===== src/rtl/uart_tx_queue_pkg.sv =====
// Shared constants for the uart_tx_queue byte queue and its drain FSM.
// Holds uart register offsets, the STAT busy bit and FSM state codes.
`ifndef ADR_WIDTH
`define ADR_WIDTH 64
`endif
`ifndef DAT_WIDTH
`define DAT_WIDTH 64
`endif

package uart_tx_queue_pkg;

    localparam int ADR_W = `ADR_WIDTH;
    localparam int DAT_W = `DAT_WIDTH;

    localparam logic [7:0] REG_STAT = 8'h00;
    localparam logic [7:0] REG_CTRL = 8'h08;
    localparam logic [7:0] REG_DATA = 8'h10;

    localparam int STAT_BUSY_BIT = 0;

    localparam logic [2:0] ST_IDLE      = 3'd0;
    localparam logic [2:0] ST_GAP       = 3'd1;
    localparam logic [2:0] ST_POLL      = 3'd2;
    localparam logic [2:0] ST_POLL_END  = 3'd3;
    localparam logic [2:0] ST_WRITE     = 3'd4;
    localparam logic [2:0] ST_WRITE_END = 3'd5;

    typedef struct packed {
        logic             stb;
        logic             we;
        logic [ADR_W-1:0] adr;
        logic [DAT_W-1:0] dat;
    } wb_req_t;

    function automatic logic [ADR_W-1:0] reg_adr(
        input logic [63:0] base,
        input logic [7:0]  off
    );
        return ADR_W'(base + {56'h0, off});
    endfunction

endpackage


===== src/rtl/uart_tx_queue_byte_fifo.sv =====
// byte_fifo: circular byte buffer with count-based full/empty.
// Pushes while full and pops while empty are ignored.
module byte_fifo #(
    parameter int DEPTH = 16,
    localparam int AW = $clog2(DEPTH),
    localparam int LW = $clog2(DEPTH + 1)
) (
    input  logic          clk_i,
    input  logic          rst_i,
    input  logic          push_i,
    input  logic [7:0]    data_i,
    input  logic          pop_i,
    output logic [7:0]    head_o,
    output logic          full_o,
    output logic          empty_o,
    output logic [LW-1:0] level_o
);

    logic [7:0]    mem [DEPTH];
    logic [AW-1:0] wptr;
    logic [AW-1:0] rptr;
    logic [LW-1:0] count;
    logic          do_push;
    logic          do_pop;

    assign full_o  = (count == LW'(DEPTH));
    assign empty_o = (count == '0);
    assign level_o = count;
    assign head_o  = mem[rptr];

    assign do_push = push_i & ~full_o;
    assign do_pop  = pop_i & ~empty_o;

    always_ff @(posedge clk_i) begin
        if (do_push) begin
            mem[wptr] <= data_i;
        end
    end

    always_ff @(posedge clk_i) begin
        if (rst_i) begin
            wptr  <= '0;
            rptr  <= '0;
            count <= '0;
        end else begin
            if (do_push) begin
                wptr <= (wptr == AW'(DEPTH - 1)) ? '0 : wptr + 1'b1;
            end
            if (do_pop) begin
                rptr <= (rptr == AW'(DEPTH - 1)) ? '0 : rptr + 1'b1;
            end
            unique case ({do_push, do_pop})
                2'b10:   count <= count + 1'b1;
                2'b01:   count <= count - 1'b1;
                default: count <= count;
            endcase
        end
    end

endmodule


===== src/rtl/uart_tx_queue.sv =====
// uart_tx_queue: byte queue drained to a Wishbone uart via STAT polling.
// Define UART_TXQ_STATS_EN to add the saturating drop_cnt_o counter.
module uart_tx_queue
    import uart_tx_queue_pkg::*;
#(
    parameter int          DEPTH     = 16,
    parameter logic [63:0] UART_BASE = 64'h0,
    parameter int          POLL_GAP  = 8,
    localparam int LW = $clog2(DEPTH + 1)
) (
    input  logic                  clk_i,
    input  logic                  rst_i,
    input  logic                  push_i,
    input  logic [7:0]            byte_i,
    output logic                  full_o,
    output logic                  empty_o,
    output logic [LW-1:0]         level_o,
    output logic                  err_o,
    output logic [`ADR_WIDTH-1:0] m_adr_o,
    output logic [`DAT_WIDTH-1:0] m_dat_o,
    input  logic [`DAT_WIDTH-1:0] m_dat_i,
    output logic                  m_we_o,
    output logic                  m_stb_o,
    input  logic                  m_ack_i,
    input  logic                  m_err_i
`ifdef UART_TXQ_STATS_EN
    ,
    output logic [15:0]           drop_cnt_o
`endif
);

    localparam int GW = $clog2(POLL_GAP + 1) + 1;
    localparam logic [ADR_W-1:0] ADR_STAT = reg_adr(UART_BASE, REG_STAT);
    localparam logic [ADR_W-1:0] ADR_DATA = reg_adr(UART_BASE, REG_DATA);

    logic [2:0]    state;
    logic          busy;
    logic [GW-1:0] gap_cnt;
    logic [7:0]    head;
    logic          bus_done;
    logic          pop;
    logic          unused_dat;
    wb_req_t       req;

    assign bus_done   = m_ack_i | m_err_i;
    assign pop        = (state == ST_WRITE) & bus_done;
    assign unused_dat = ^m_dat_i;

    byte_fifo #(
        .DEPTH(DEPTH)
    ) u_fifo (
        .clk_i  (clk_i),
        .rst_i  (rst_i),
        .push_i (push_i),
        .data_i (byte_i),
        .pop_i  (pop),
        .head_o (head),
        .full_o (full_o),
        .empty_o(empty_o),
        .level_o(level_o)
    );

    // GAP falls back to IDLE once drained so no poll hits an empty queue
    always_ff @(posedge clk_i) begin
        if (rst_i) begin
            state   <= ST_IDLE;
            busy    <= 1'b0;
            gap_cnt <= '0;
            err_o   <= 1'b0;
        end else begin
            unique case (state)
                ST_IDLE: begin
                    if (!empty_o) state <= ST_POLL;
                end
                ST_POLL: begin
                    if (m_ack_i) begin
                        busy  <= m_dat_i[STAT_BUSY_BIT];
                        state <= ST_POLL_END;
                    end else if (m_err_i) begin
                        err_o   <= 1'b1;
                        gap_cnt <= '0;
                        state   <= ST_GAP;
                    end
                end
                ST_POLL_END: begin
                    gap_cnt <= '0;
                    state   <= busy ? ST_GAP : ST_WRITE;
                end
                ST_GAP: begin
                    if (int'(gap_cnt) + 1 >= POLL_GAP) begin
                        state <= empty_o ? ST_IDLE : ST_POLL;
                    end else begin
                        gap_cnt <= gap_cnt + 1'b1;
                    end
                end
                ST_WRITE: begin
                    if (bus_done) begin
                        if (!m_ack_i) err_o <= 1'b1;
                        state <= ST_WRITE_END;
                    end
                end
                ST_WRITE_END: begin
                    gap_cnt <= '0;
                    state   <= ST_GAP;
                end
                default: state <= ST_IDLE;
            endcase
        end
    end

    always_comb begin
        req = '0;
        if (state == ST_POLL) begin
            req.stb = 1'b1;
            req.adr = ADR_STAT;
        end else if (state == ST_WRITE) begin
            req.stb = 1'b1;
            req.we  = 1'b1;
            req.adr = ADR_DATA;
            req.dat = DAT_W'(head);
        end
    end

    assign m_stb_o = req.stb;
    assign m_we_o  = req.we;
    assign m_adr_o = req.adr;
    assign m_dat_o = req.dat;

`ifdef UART_TXQ_STATS_EN
    always_ff @(posedge clk_i) begin
        if (rst_i) begin
            drop_cnt_o <= '0;
        end else if (push_i && full_o && drop_cnt_o != 16'hFFFF) begin
            drop_cnt_o <= drop_cnt_o + 1'b1;
        end
    end
`endif

endmodule


===== config.mk =====
export PLATFORM = asap7
export DESIGN_NAME = uart_tx_queue
export DESIGN_NICKNAME = d
export VERILOG_FILES = /design/src/rtl/uart_tx_queue_pkg.sv /design/src/rtl/uart_tx_queue_byte_fifo.sv /design/src/rtl/uart_tx_queue.sv
export SDC_FILE = /design/constraint.sdc
export NUM_CORES = 1
export LEC_CHECK = 0
export ABC_CLOCK_PERIOD_IN_PS = 505
export BUFFER_PORTS_ARGS = -buffer_cell BUFx2_ASAP7_75t_R
export CORE_UTILIZATION = 34
export CORNER = BC
export CTS_BUF_LIST = BUFx4_ASAP7_75t_R BUFx8_ASAP7_75t_R BUFx16f_ASAP7_75t_R
export DETAILED_ROUTE_END_ITERATION = 8
export PLACE_DENSITY_LB_ADDON = 0.3
export RECOVER_POWER = 100
export SETUP_SLACK_MARGIN = 15.0
export SYNTH_ARGS = -nofsm -noshare
export SYNTH_HDL_FRONTEND = slang
export SYNTH_SLANG_ARGS = --single-unit

===== constraint.sdc =====
# times in ps, capacitances in fF
create_clock -name clk_i -period 505 [get_ports clk_i]
set_input_delay 126.25 -clock clk_i [delete_from_list [all_inputs] [get_ports clk_i]]
set_output_delay 126.25 -clock clk_i [all_outputs]
set_load 0.5 [all_outputs]

==> flow_metrics.py, run 1 <==
metrics = {
    "run_status": {
        "status": "finished clean",
    },
    "cts": {
        "cts_tree": "built",
        "hold_buffers": 0,
        "htreeDepth": 4,
        "cts_root_buf": "BUFx4",
        "postCtsSetupBuffers": 0,
        "clkLatencyLatePin_ps": 78,
        "postCtsResizedCells": 0,
        "cts_sinks": 155,
        "path_clk_slew_ps": 11,
        "cts_buffers": 17,
        "clockBufferDepth": 2,
    },
    "sta": {
        "setup_violations": 0,
        "report.final.slew_viol_count": 0,
        "worst_slew_pin_slew_ps": 166.0,
        "max_freq_mhz": 2254,
        "relSlewSlack_pct": 48.14,
        "rsz0062_at_grt": "false",
        "setup_ws_ps": 61.34,
        "fin_crit_sh_pct": 87.85,
        "tns_ps": 0,
        "post-route-min-period_ps": 443.7,
        "hold_viol_final": 0,
        "clock_skew_ps": 5.103,
    },
    "job": {
        "drv_cap": 0,
    },
    "placement": {
        "dp_slack_ps": 130.0,
        "place_congestion": 0.5375,
        "place_hpwl_mm": 1.399,
        "portBuffers": 32,
    },
    "global_route": {
        "grt_usage_pct": 6.168,
        "grt_pass1_vias": 6609,
        "grt_max_degree": 74,
        "grt_remaining_overflow": 0,
        "grt_pass1_wl_mm": 3.349,
    },
    "floorplan": {
        "initial_core_util_pct": 34.46,
        "fp.coreArea_sq_um": 340.1,
        "pin_count": 215,
        "dieArea_sq_um": 422.9,
        "die_w_um": 20.57,
        "rows": 68,
        "fp.dieH_um": 20.57,
    },
    "setup_path": {
        "critPathSlowestCell": "BUFx3",
        "crit_family": "compound AO/OA/AOI/OAI gates",
        "path_max_fanout": 73,
        "worstPathArrival_ps": 317,
        "slowest_delay_ps": 53,
        "r2r-end": "u_fifo.level_o[3]",
        "path_cells": "BUFx3 -> OA211x2 -> OR3x1 -> OA21x2 -> AO32x1 -> BUFx2",
        "worst-path-buf-inv": 2,
        "criticalPathCategory": "reg -> out",
        "ff2ff_path_depth": 10,
        "start_kind": "flop",
        "ff2ff_setup_slack_ps": 204,
        "r2r-start": "u_fifo.level_o[4]",
        "crit_path_end_kind": "primary output",
        "worst_ep_required_time_ps": 379,
    },
    "hold_path": {
        "min-delay-start": "gap_cnt[4]",
        "hold_depth": 1,
        "hold_end": "gap_cnt[4]",
        "hold_class": "reg -> reg",
    },
    "finish": {
        "drive_gt1_share_pct": 26.35,
        "final_common_cell": "DFFHQNx1",
        "fin_nets": 1008,
        "syn_to_final_growth_pct": 2.662,
        "final.fill_count": 1640,
        "diodes": 0,
        "layout_common_cells": "DFFHQNx1, AO21x1, TIELOx1",
    },
    "logic_synthesis": {
        "synth_seq_cells": 155,
        "ys.flop_type": "DFFHQNx1",
        "postSynth.asyncResetShare_pct": 0,
        "synthDistinctLibCells": 36,
        "yosysSeqAreaShare_pct": 38.57,
        "syn-instance-count": 943,
        "synth.yosys.warnings": 1,
        "syn_area_sq_um": 117.2,
        "avgSynthCellArea_sq_um": 0.1243,
    },
    "drt": {
        "postRouteAntennaNets": 0,
        "wl_m3_mm": 1.008,
        "drt-initial-drc-count": 159,
        "wl_m2_um": 950,
        "vias": 7302,
        "viasPerCell": 6.780,
        "dr_wl_m4_um": 151,
        "wire_per_inst_um": 2.023,
        "first_pass_iters": 3,
        "wl_mm": 2.179,
        "drc": 0,
    },
    "power_and_ir_drop": {
        "design_power_total_uw": 1609,
        "powerDensity_nw_per_um2": 13380,
        "leakage_uw": 0.07553,
        "peakVddDrop_mv": 3.623,
    },
}
## stage by stage
stage / area, sq um / utilization, % / hold slack, ps / instances
after floorplan: 122.4 / - / 33.57 / 1061
after global placement: 114.4 / 33.63 / 34.52 / 1046
after detailed placement: 114.4 / 33.63 / 36.18 / 1046
after CTS: 122.0 / 35.86 / 36.37 / 1077
after global routing: 120.3 / 35.38 / 38.05 / 1077
final: 120.3 / 35.38 / 36.03 / 1077
## flip-flops by register name (all words and copies together), names as in the netlist, named ones only
signal / cells
gap_cnt: 5
err_o: 1
u_fifo.mem: 128
state: 3
u_fifo.rptr: 4
u_fifo.wptr: 4
busy: 1
u_fifo.level_o: 5
## how the worst max path moves through the flow
stage / end / slack, ps / cells after the start
6_report: m_dat_o[1] / 61 / 6
5_1_grt: m_dat_o[1] / 47 / 6
4_1_cts: m_dat_o[1] / 61 / 6
3_5_place_dp: u_fifo.level_o[3] / 130 / 11
3_3_place_gp: u_fifo.level_o[3] / 131 / 11
2_1_floorplan: u_fifo.level_o[3] / 174 / 11
## logic make-up (layout without fill, tap and decap cells)
| family | after synthesis | in the layout | synth area share (%) |
|---|---|---|---|
| simple gates | 268 | 268 | 22.08 |
| flops | 155 | 155 | 38.57 |
| compound gates | 284 | 284 | 24.01 |
| other cells | 1 | 119 | 0.03732 |
| xor+xnor | 7 | 7 | 0.9704 |
| fa+ha+maj | 2 | 2 | 0.3483 |
| buf+inv | 226 | 106 | 13.98 |
## final cells by class
cell class                 instances  area [sq um]  area share, %
clock buffer                      22         6.546          5.441
clock inverter                     9         1.050         0.8725
inverter                          39         1.720          1.430
multi-input combinational        561         53.93          44.83
sequential                       155         45.21          37.58
tap                              136         3.966          3.296
tie                              119         5.205          4.326
timing repair buffer              36         2.683          2.230
## power by group
| part | internal (uW) | switching [uW] | leakage [uW] |
|---|---|---|---|
| clock | 392 | 222 | 0.00723 |
| sequential | 598 | 62.2 | 0.0220 |
| combinational | 198 | 137 | 0.0463 |
| total | 1190 | 421 | 0.0755 |
## cells in the mapped netlist (9+ instances only)
cell	n	share of area [%]
NAND2x1	65	4.9
BUFx3	10	0.75
OA211x2	14	1.4
BUFx2	165	10
OA21x2	81	7.1
DFFHQNx1	155	39
OAI21x1	32	3.2
AND3x1	13	0.97
NOR2x1	86	6.4
AND2x2	66	4.9
BUFx6f	12	1.5
AND5x2	9	2.2
AO21x1	139	10
INVx1	37	1.4
## layer usage
layer / track usage [%] / part of all wire (%)
M7: 0 / 0
M6: 0 / 0
M5: 1.632 / 3.1
M4: 2.176 / 6.9
M3: 11.93 / 46
M2: 14.35 / 44
(Power assumes the default switching activity.)
==> inputs of run 2 (changes only) <==
--- a/config.mk
+++ b/config.mk
@@ -5,7 +5,7 @@
 export SDC_FILE = /design/constraint.sdc
 export NUM_CORES = 1
 export LEC_CHECK = 0
-export ABC_CLOCK_PERIOD_IN_PS = 505
+export ABC_CLOCK_PERIOD_IN_PS = 550
 export BUFFER_PORTS_ARGS = -buffer_cell BUFx2_ASAP7_75t_R
 export CORE_UTILIZATION = 34
 export CORNER = BC
==> constraint.sdc (replaced) <==
# times in ps, capacitances in fF
create_clock -name clk_i -period 550 [get_ports clk_i]
set_input_delay 137.5 -clock clk_i [delete_from_list [all_inputs] [get_ports clk_i]]
set_output_delay 137.5 -clock clk_i [all_outputs]
set_load 0.5 [all_outputs]
==> run 2 against run 1 <==
Net effect: final area up 0.32%; utilization up 0.11 points; critical path depth unchanged; register-to-register slack improved by 45 ps; first-iteration DRC count is 31% lower; global-route usage grew 0.23 points; sequential share of layout area fell by 0.12 points; count of clock-buffer cells in the layout increased by 3; flip-flop and latch count is the same; via count down 0.47%; routed wire length rose by 1.7%; combinational power fell by 8.0%.
==> flow_metrics.py, run 2 (same netlist as run 1, synthesis figures left out) <==
metrics = {
    "power_and_ir_drop": {
        "switching_share_pct": 25.89,
        "internal_power_uw": 1114,
        "powerDensity_nw_per_um2": 12450,
        "p_comb_share_pct": 20.6,
        "p_seq_share_pct": 40.3,
        "leakage_uw": 0.07587,
        "power_switching_uw": 389.0,
        "peakVddDrop_mv": 3.601,
        "clkPwrFrac_pct": 39.1,
    },
    "cts": {
        "htreeDepth": 4,
        "cts_buffers": 17,
        "cts_sinks": 155,
        "cts_root_buf": "BUFx4",
        "path_clk_slew_ps": 11,
        "postCtsSetupBuffers": 0,
        "clkLatencyLatePin_ps": 79,
        "postCtsResizedCells": 0,
        "cts_tree": "built",
        "clockBufferDepth": 2,
        "hold_buffers": 0,
    },
    "placement": {
        "place_hpwl_mm": 1.414,
        "place_congestion": 0.5454,
        "dp_slack_ps": 164.2,
        "portBuffers": 32,
    },
    "hold_path": {
        "hold_depth": 1,
        "hold_end": "gap_cnt[4]",
        "min-delay-start": "gap_cnt[4]",
        "hold_class": "reg -> reg",
    },
    "finish": {
        "regArea_sq_um": 45.21,
        "post-route-util_pct": 35.49,
        "syn_to_final_growth_pct": 2.986,
        "multiInputGateArea_sq_um": 53.93,
        "largest_reg_flops": 128,
        "final_common_cell": "DFFHQNx1",
        "final.fill_count": 1600,
        "drive_gt1_share_pct": 26.43,
        "layout_common_cells": "DFFHQNx1, AO21x1, TIELOx1",
        "fin_nets": 1008,
        "diodes": 0,
        "regMostFlops": "u_fifo.mem",
    },
    "floorplan": {
        "die_w_um": 20.57,
        "dieArea_sq_um": 422.9,
        "initial_core_util_pct": 34.46,
        "rows": 68,
        "fp.coreArea_sq_um": 340.1,
        "pin_count": 215,
        "fp.dieH_um": 20.57,
    },
    "sta": {
        "timing.hold.ws_ps": 35.32,
        "clock_skew_ps": 6.202,
        "hold_viol_final": 0,
        "tns_ps": 0,
        "max_freq_mhz": 2047,
        "setup_ws_ps": 61.36,
        "rsz0062_at_grt": "false",
        "setup_violations": 0,
        "relSlewSlack_pct": 31.35,
        "fin_crit_sh_pct": 88.84,
        "post-route-min-period_ps": 488.6,
        "report.final.slew_viol_count": 0,
        "worst_slew_pin_slew_ps": 219.7,
    },
    "setup_path": {
        "criticalPathCategory": "reg -> out",
        "ff2ff_path_depth": 10,
        "path_max_fanout": 73,
        "r2r-start": "u_fifo.level_o[4]",
        "worst_ep_required_time_ps": 413,
        "worstPathArrival_ps": 351,
        "r2r-end": "u_fifo.level_o[3]",
        "start_kind": "flop",
        "ff2ff_setup_slack_ps": 249,
        "crit_path_end_kind": "primary output",
    },
    "global_route": {
        "grt_pass1_vias": 6849,
        "grt_remaining_overflow": 0,
        "grt_usage_pct": 6.395,
        "grt_max_degree": 74,
        "grt_pass1_wl_mm": 3.478,
    },
    "drt": {
        "viasPerCell": 6.742,
        "vias": 7268,
        "drc": 0,
        "postRouteAntennaNets": 0,
        "drt-initial-drc-count": 110,
        "first_pass_iters": 4,
        "wl_mm": 2.216,
        "wire_per_inst_um": 2.056,
    },
    "run_status": {
        "status": "finished clean",
    },
    "job": {
        "drv_cap": 0,
    },
}
[run 2: worst max path at each step]
stage | start | end | slack (ps)
2_1_floorplan | m_ack_i | u_fifo.level_o[3] | 207
3_3_place_gp | m_ack_i | u_fifo.level_o[3] | 164
3_5_place_dp | m_ack_i | u_fifo.level_o[3] | 164
4_1_cts | flop | m_dat_o[2] | 93
5_1_grt | flop | m_dat_o[2] | 50
6_report | flop | m_dat_o[1] | 61
[run 2: per-stage QoR]
step                      total power, uW  instances  instance area, sq um
after floorplan                     922.7       1061                 122.4
after global placement              930.3       1046                 114.4
after detailed placement            930.3       1046                 114.4
after CTS                            1514       1078                 122.4
after global routing                 1545       1078                 120.7
final                                1503       1078                 120.7
[run 2: power by group through the flow]
stage / registers (uW) / clock network (uW) / logic, uW
3_3_place_gp: 621 / 0 / 310
4_1_cts: 608 / 595 / 311
6_report: 606 / 588 / 309
2_1_floorplan: 609 / 0 / 313
5_1_grt: 611 / 608 / 325
3_5_place_dp: 620 / 0 / 310
[run 2: cell type report]
cell class	count	area share [%]
Timing Repair Buffer	36	2.211
Inverter	39	1.425
Clock inverter	7	0.7611
Clock buffer	25	5.859
Tap cell	136	3.286
Sequential cell	155	37.46
Tie cell	119	4.313
Multi-Input combinational cell	561	44.68
[run 2: routing by layer]
metal / GRT usage [%] / wire length (um)
M7: 0 / 0
M6: 0 / 0
M5: 1.812 / 70
M4: 2.267 / 146
M3: 12.47 / 1028
M2: 14.64 / 970
[run 2: critical path, stage by stage (launching register included)]
cell	delay [ps]
DFFHQNx2	43
BUFx2	78
OA211x2	54
OR3x1	24
OA21x2	14
AO32x1	22
BUFx2	14
==> inputs of run 3 (changes only) <==
--- a/config.mk
+++ b/config.mk
@@ -6,7 +6,7 @@
 export NUM_CORES = 1
 export LEC_CHECK = 0
 export ABC_CLOCK_PERIOD_IN_PS = 550
-export BUFFER_PORTS_ARGS = -buffer_cell BUFx2_ASAP7_75t_R
+export BUFFER_PORTS_ARGS = -buffer_cell BUFx4_ASAP7_75t_R
 export CORE_UTILIZATION = 34
 export CORNER = BC
 export CTS_BUF_LIST = BUFx4_ASAP7_75t_R BUFx8_ASAP7_75t_R BUFx16f_ASAP7_75t_R
==> run 3 against run 2 <==
Net effect: clock skew down 0.098 ps; first-iteration DRC count up 35%; hold slack worse by 0.12 ps; final area grew 1.4%; die area stayed put.
==> flow_metrics.py, run 3 (same netlist as run 1, synthesis figures left out) <==
metrics = {
    "power_and_ir_drop": {
        "peakVddDrop_mv": 3.746,
        "design_power_total_uw": 1520,
        "powerDensity_nw_per_um2": 12420,
        "leakage_uw": 0.07714,
    },
    "sta": {
        "max_freq_mhz": 2006,
        "clock_skew_ps": 6.103,
        "fin_crit_sh_pct": 90.63,
        "timing.hold.ws_ps": 35.20,
        "setup_violations": 0,
        "worst_slew_pin_slew_ps": 231.9,
        "relSlewSlack_pct": 27.53,
        "hold_viol_final": 0,
        "post-route-min-period_ps": 498.5,
        "rsz0062_at_grt": "false",
        "tns_ps": 0,
        "report.final.slew_viol_count": 0,
    },
    "drt": {
        "first_pass_iters": 4,
        "postRouteAntennaNets": 0,
        "vias": 7250,
        "wire_per_inst_um": 2.064,
        "viasPerCell": 6.725,
        "drt-initial-drc-count": 149,
        "drc": 0,
        "wl_mm": 2.225,
    },
    "cts": {
        "hold_buffers": 0,
        "postCtsSetupBuffers": 0,
        "path_clk_slew_ps": 12,
        "clkLatencyLatePin_ps": 79,
        "cts_sinks": 155,
        "cts_root_buf": "BUFx4",
        "cts_tree": "built",
        "clockBufferDepth": 2,
        "htreeDepth": 4,
        "cts_buffers": 17,
        "postCtsResizedCells": 0,
    },
    "setup_path": {
        "ff2ff_path_depth": 10,
        "crit_path_end_kind": "primary output",
        "criticalPathCategory": "reg -> out",
        "ff2ff_setup_slack_ps": 248,
        "worst_ep_required_time_ps": 413,
        "worstPathArrival_ps": 361,
        "start_kind": "flop",
        "path_max_fanout": 73,
    },
    "floorplan": {
        "die_w_um": 20.57,
        "rows": 68,
        "fp.coreArea_sq_um": 340.1,
        "fp.dieH_um": 20.57,
        "initial_core_util_pct": 34.46,
        "dieArea_sq_um": 422.9,
        "pin_count": 215,
    },
    "finish": {
        "largest_reg_flops": 128,
        "final_common_cell": "DFFHQNx1",
        "finish.instance_area_sq_um": 122.4,
        "drive_gt1_share_pct": 26.43,
        "regMostFlops": "u_fifo.mem",
        "diodes": 0,
        "fin_nets": 1008,
        "syn_to_final_growth_pct": 4.441,
        "stdcell_count": 1078,
        "layout_common_cells": "DFFHQNx1, AO21x1, TIELOx1",
    },
    "hold_path": {
        "hold_class": "reg -> reg",
        "hold_depth": 1,
    },
    "run_status": {
        "status": "finished clean",
    },
    "job": {
        "drv_cap": 0,
    },
    "placement": {
        "dp.cells": 1046,
        "place_hpwl_mm": 1.412,
        "placed_cell_area_sq_um": 115.3,
        "portBuffers": 32,
        "place_congestion": 0.5393,
    },
    "global_route": {
        "grt_usage_pct": 6.339,
        "grt_pass1_wl_mm": 3.413,
        "grt_remaining_overflow": 0,
        "grt_pass1_vias": 6638,
        "grt_max_degree": 74,
    },
}
==> run 3: critical path: stages, from the launching register on <==
cell and delay [ps]:
DFFHQNx2 43, BUFx2 82, AND2x2 33, AO21x1 12
OA21x2 17, OAI21x1 9, AO33x2 34, BUFx4 18
==> run 3: through the flow <==
step                      util [%]  setup slack (ps)
after detailed placement     33.91             160.3
final                        35.99             51.53
after global routing         35.99             43.91
after CTS                    36.48             86.02
after global placement       33.91             162.2
after floorplan                  -             207.3
==> run 3: where the power goes <==
group | switching, uW | internal, uW | total, uW | leakage, uW
sequential | 57.1 | 549 | 606 | 0.0220
clock | 215 | 385 | 600 | 0.00780
combinational | 126 | 188 | 314 | 0.0474
==> run 3: path summary, 6_finish.rpt <==
kind	startpoint	endpoint
worst max register to register	state[1]	u_fifo.level_o[3]
worst min-delay path	gap_cnt[4]	gap_cnt[4]
worst min register to register	gap_cnt[4]	gap_cnt[4]
worst max-delay path	flop	m_dat_o[5]
==> run 3: layout make-up <==
type                       instances  area, sq um
multi-input combinational        561        53.93
inverter                          39        1.720
clock inverter                     9        1.750
fill                            1632        217.7
sequential                       155        45.21
tap                              136        3.966
timing repair buffer              36        3.601
clock buffer                      23        7.013
tie                              119        5.205
==> run 3: layer usage <==
metal,vias up,global-route usage [%],wire [um]
M1,2878,-,-
M2,3874,14.76,951
M3,383,12.02,1041
M4,115,2.422,164
M5,0,1.794,67
M6,0,0,0
M7,-,0,0
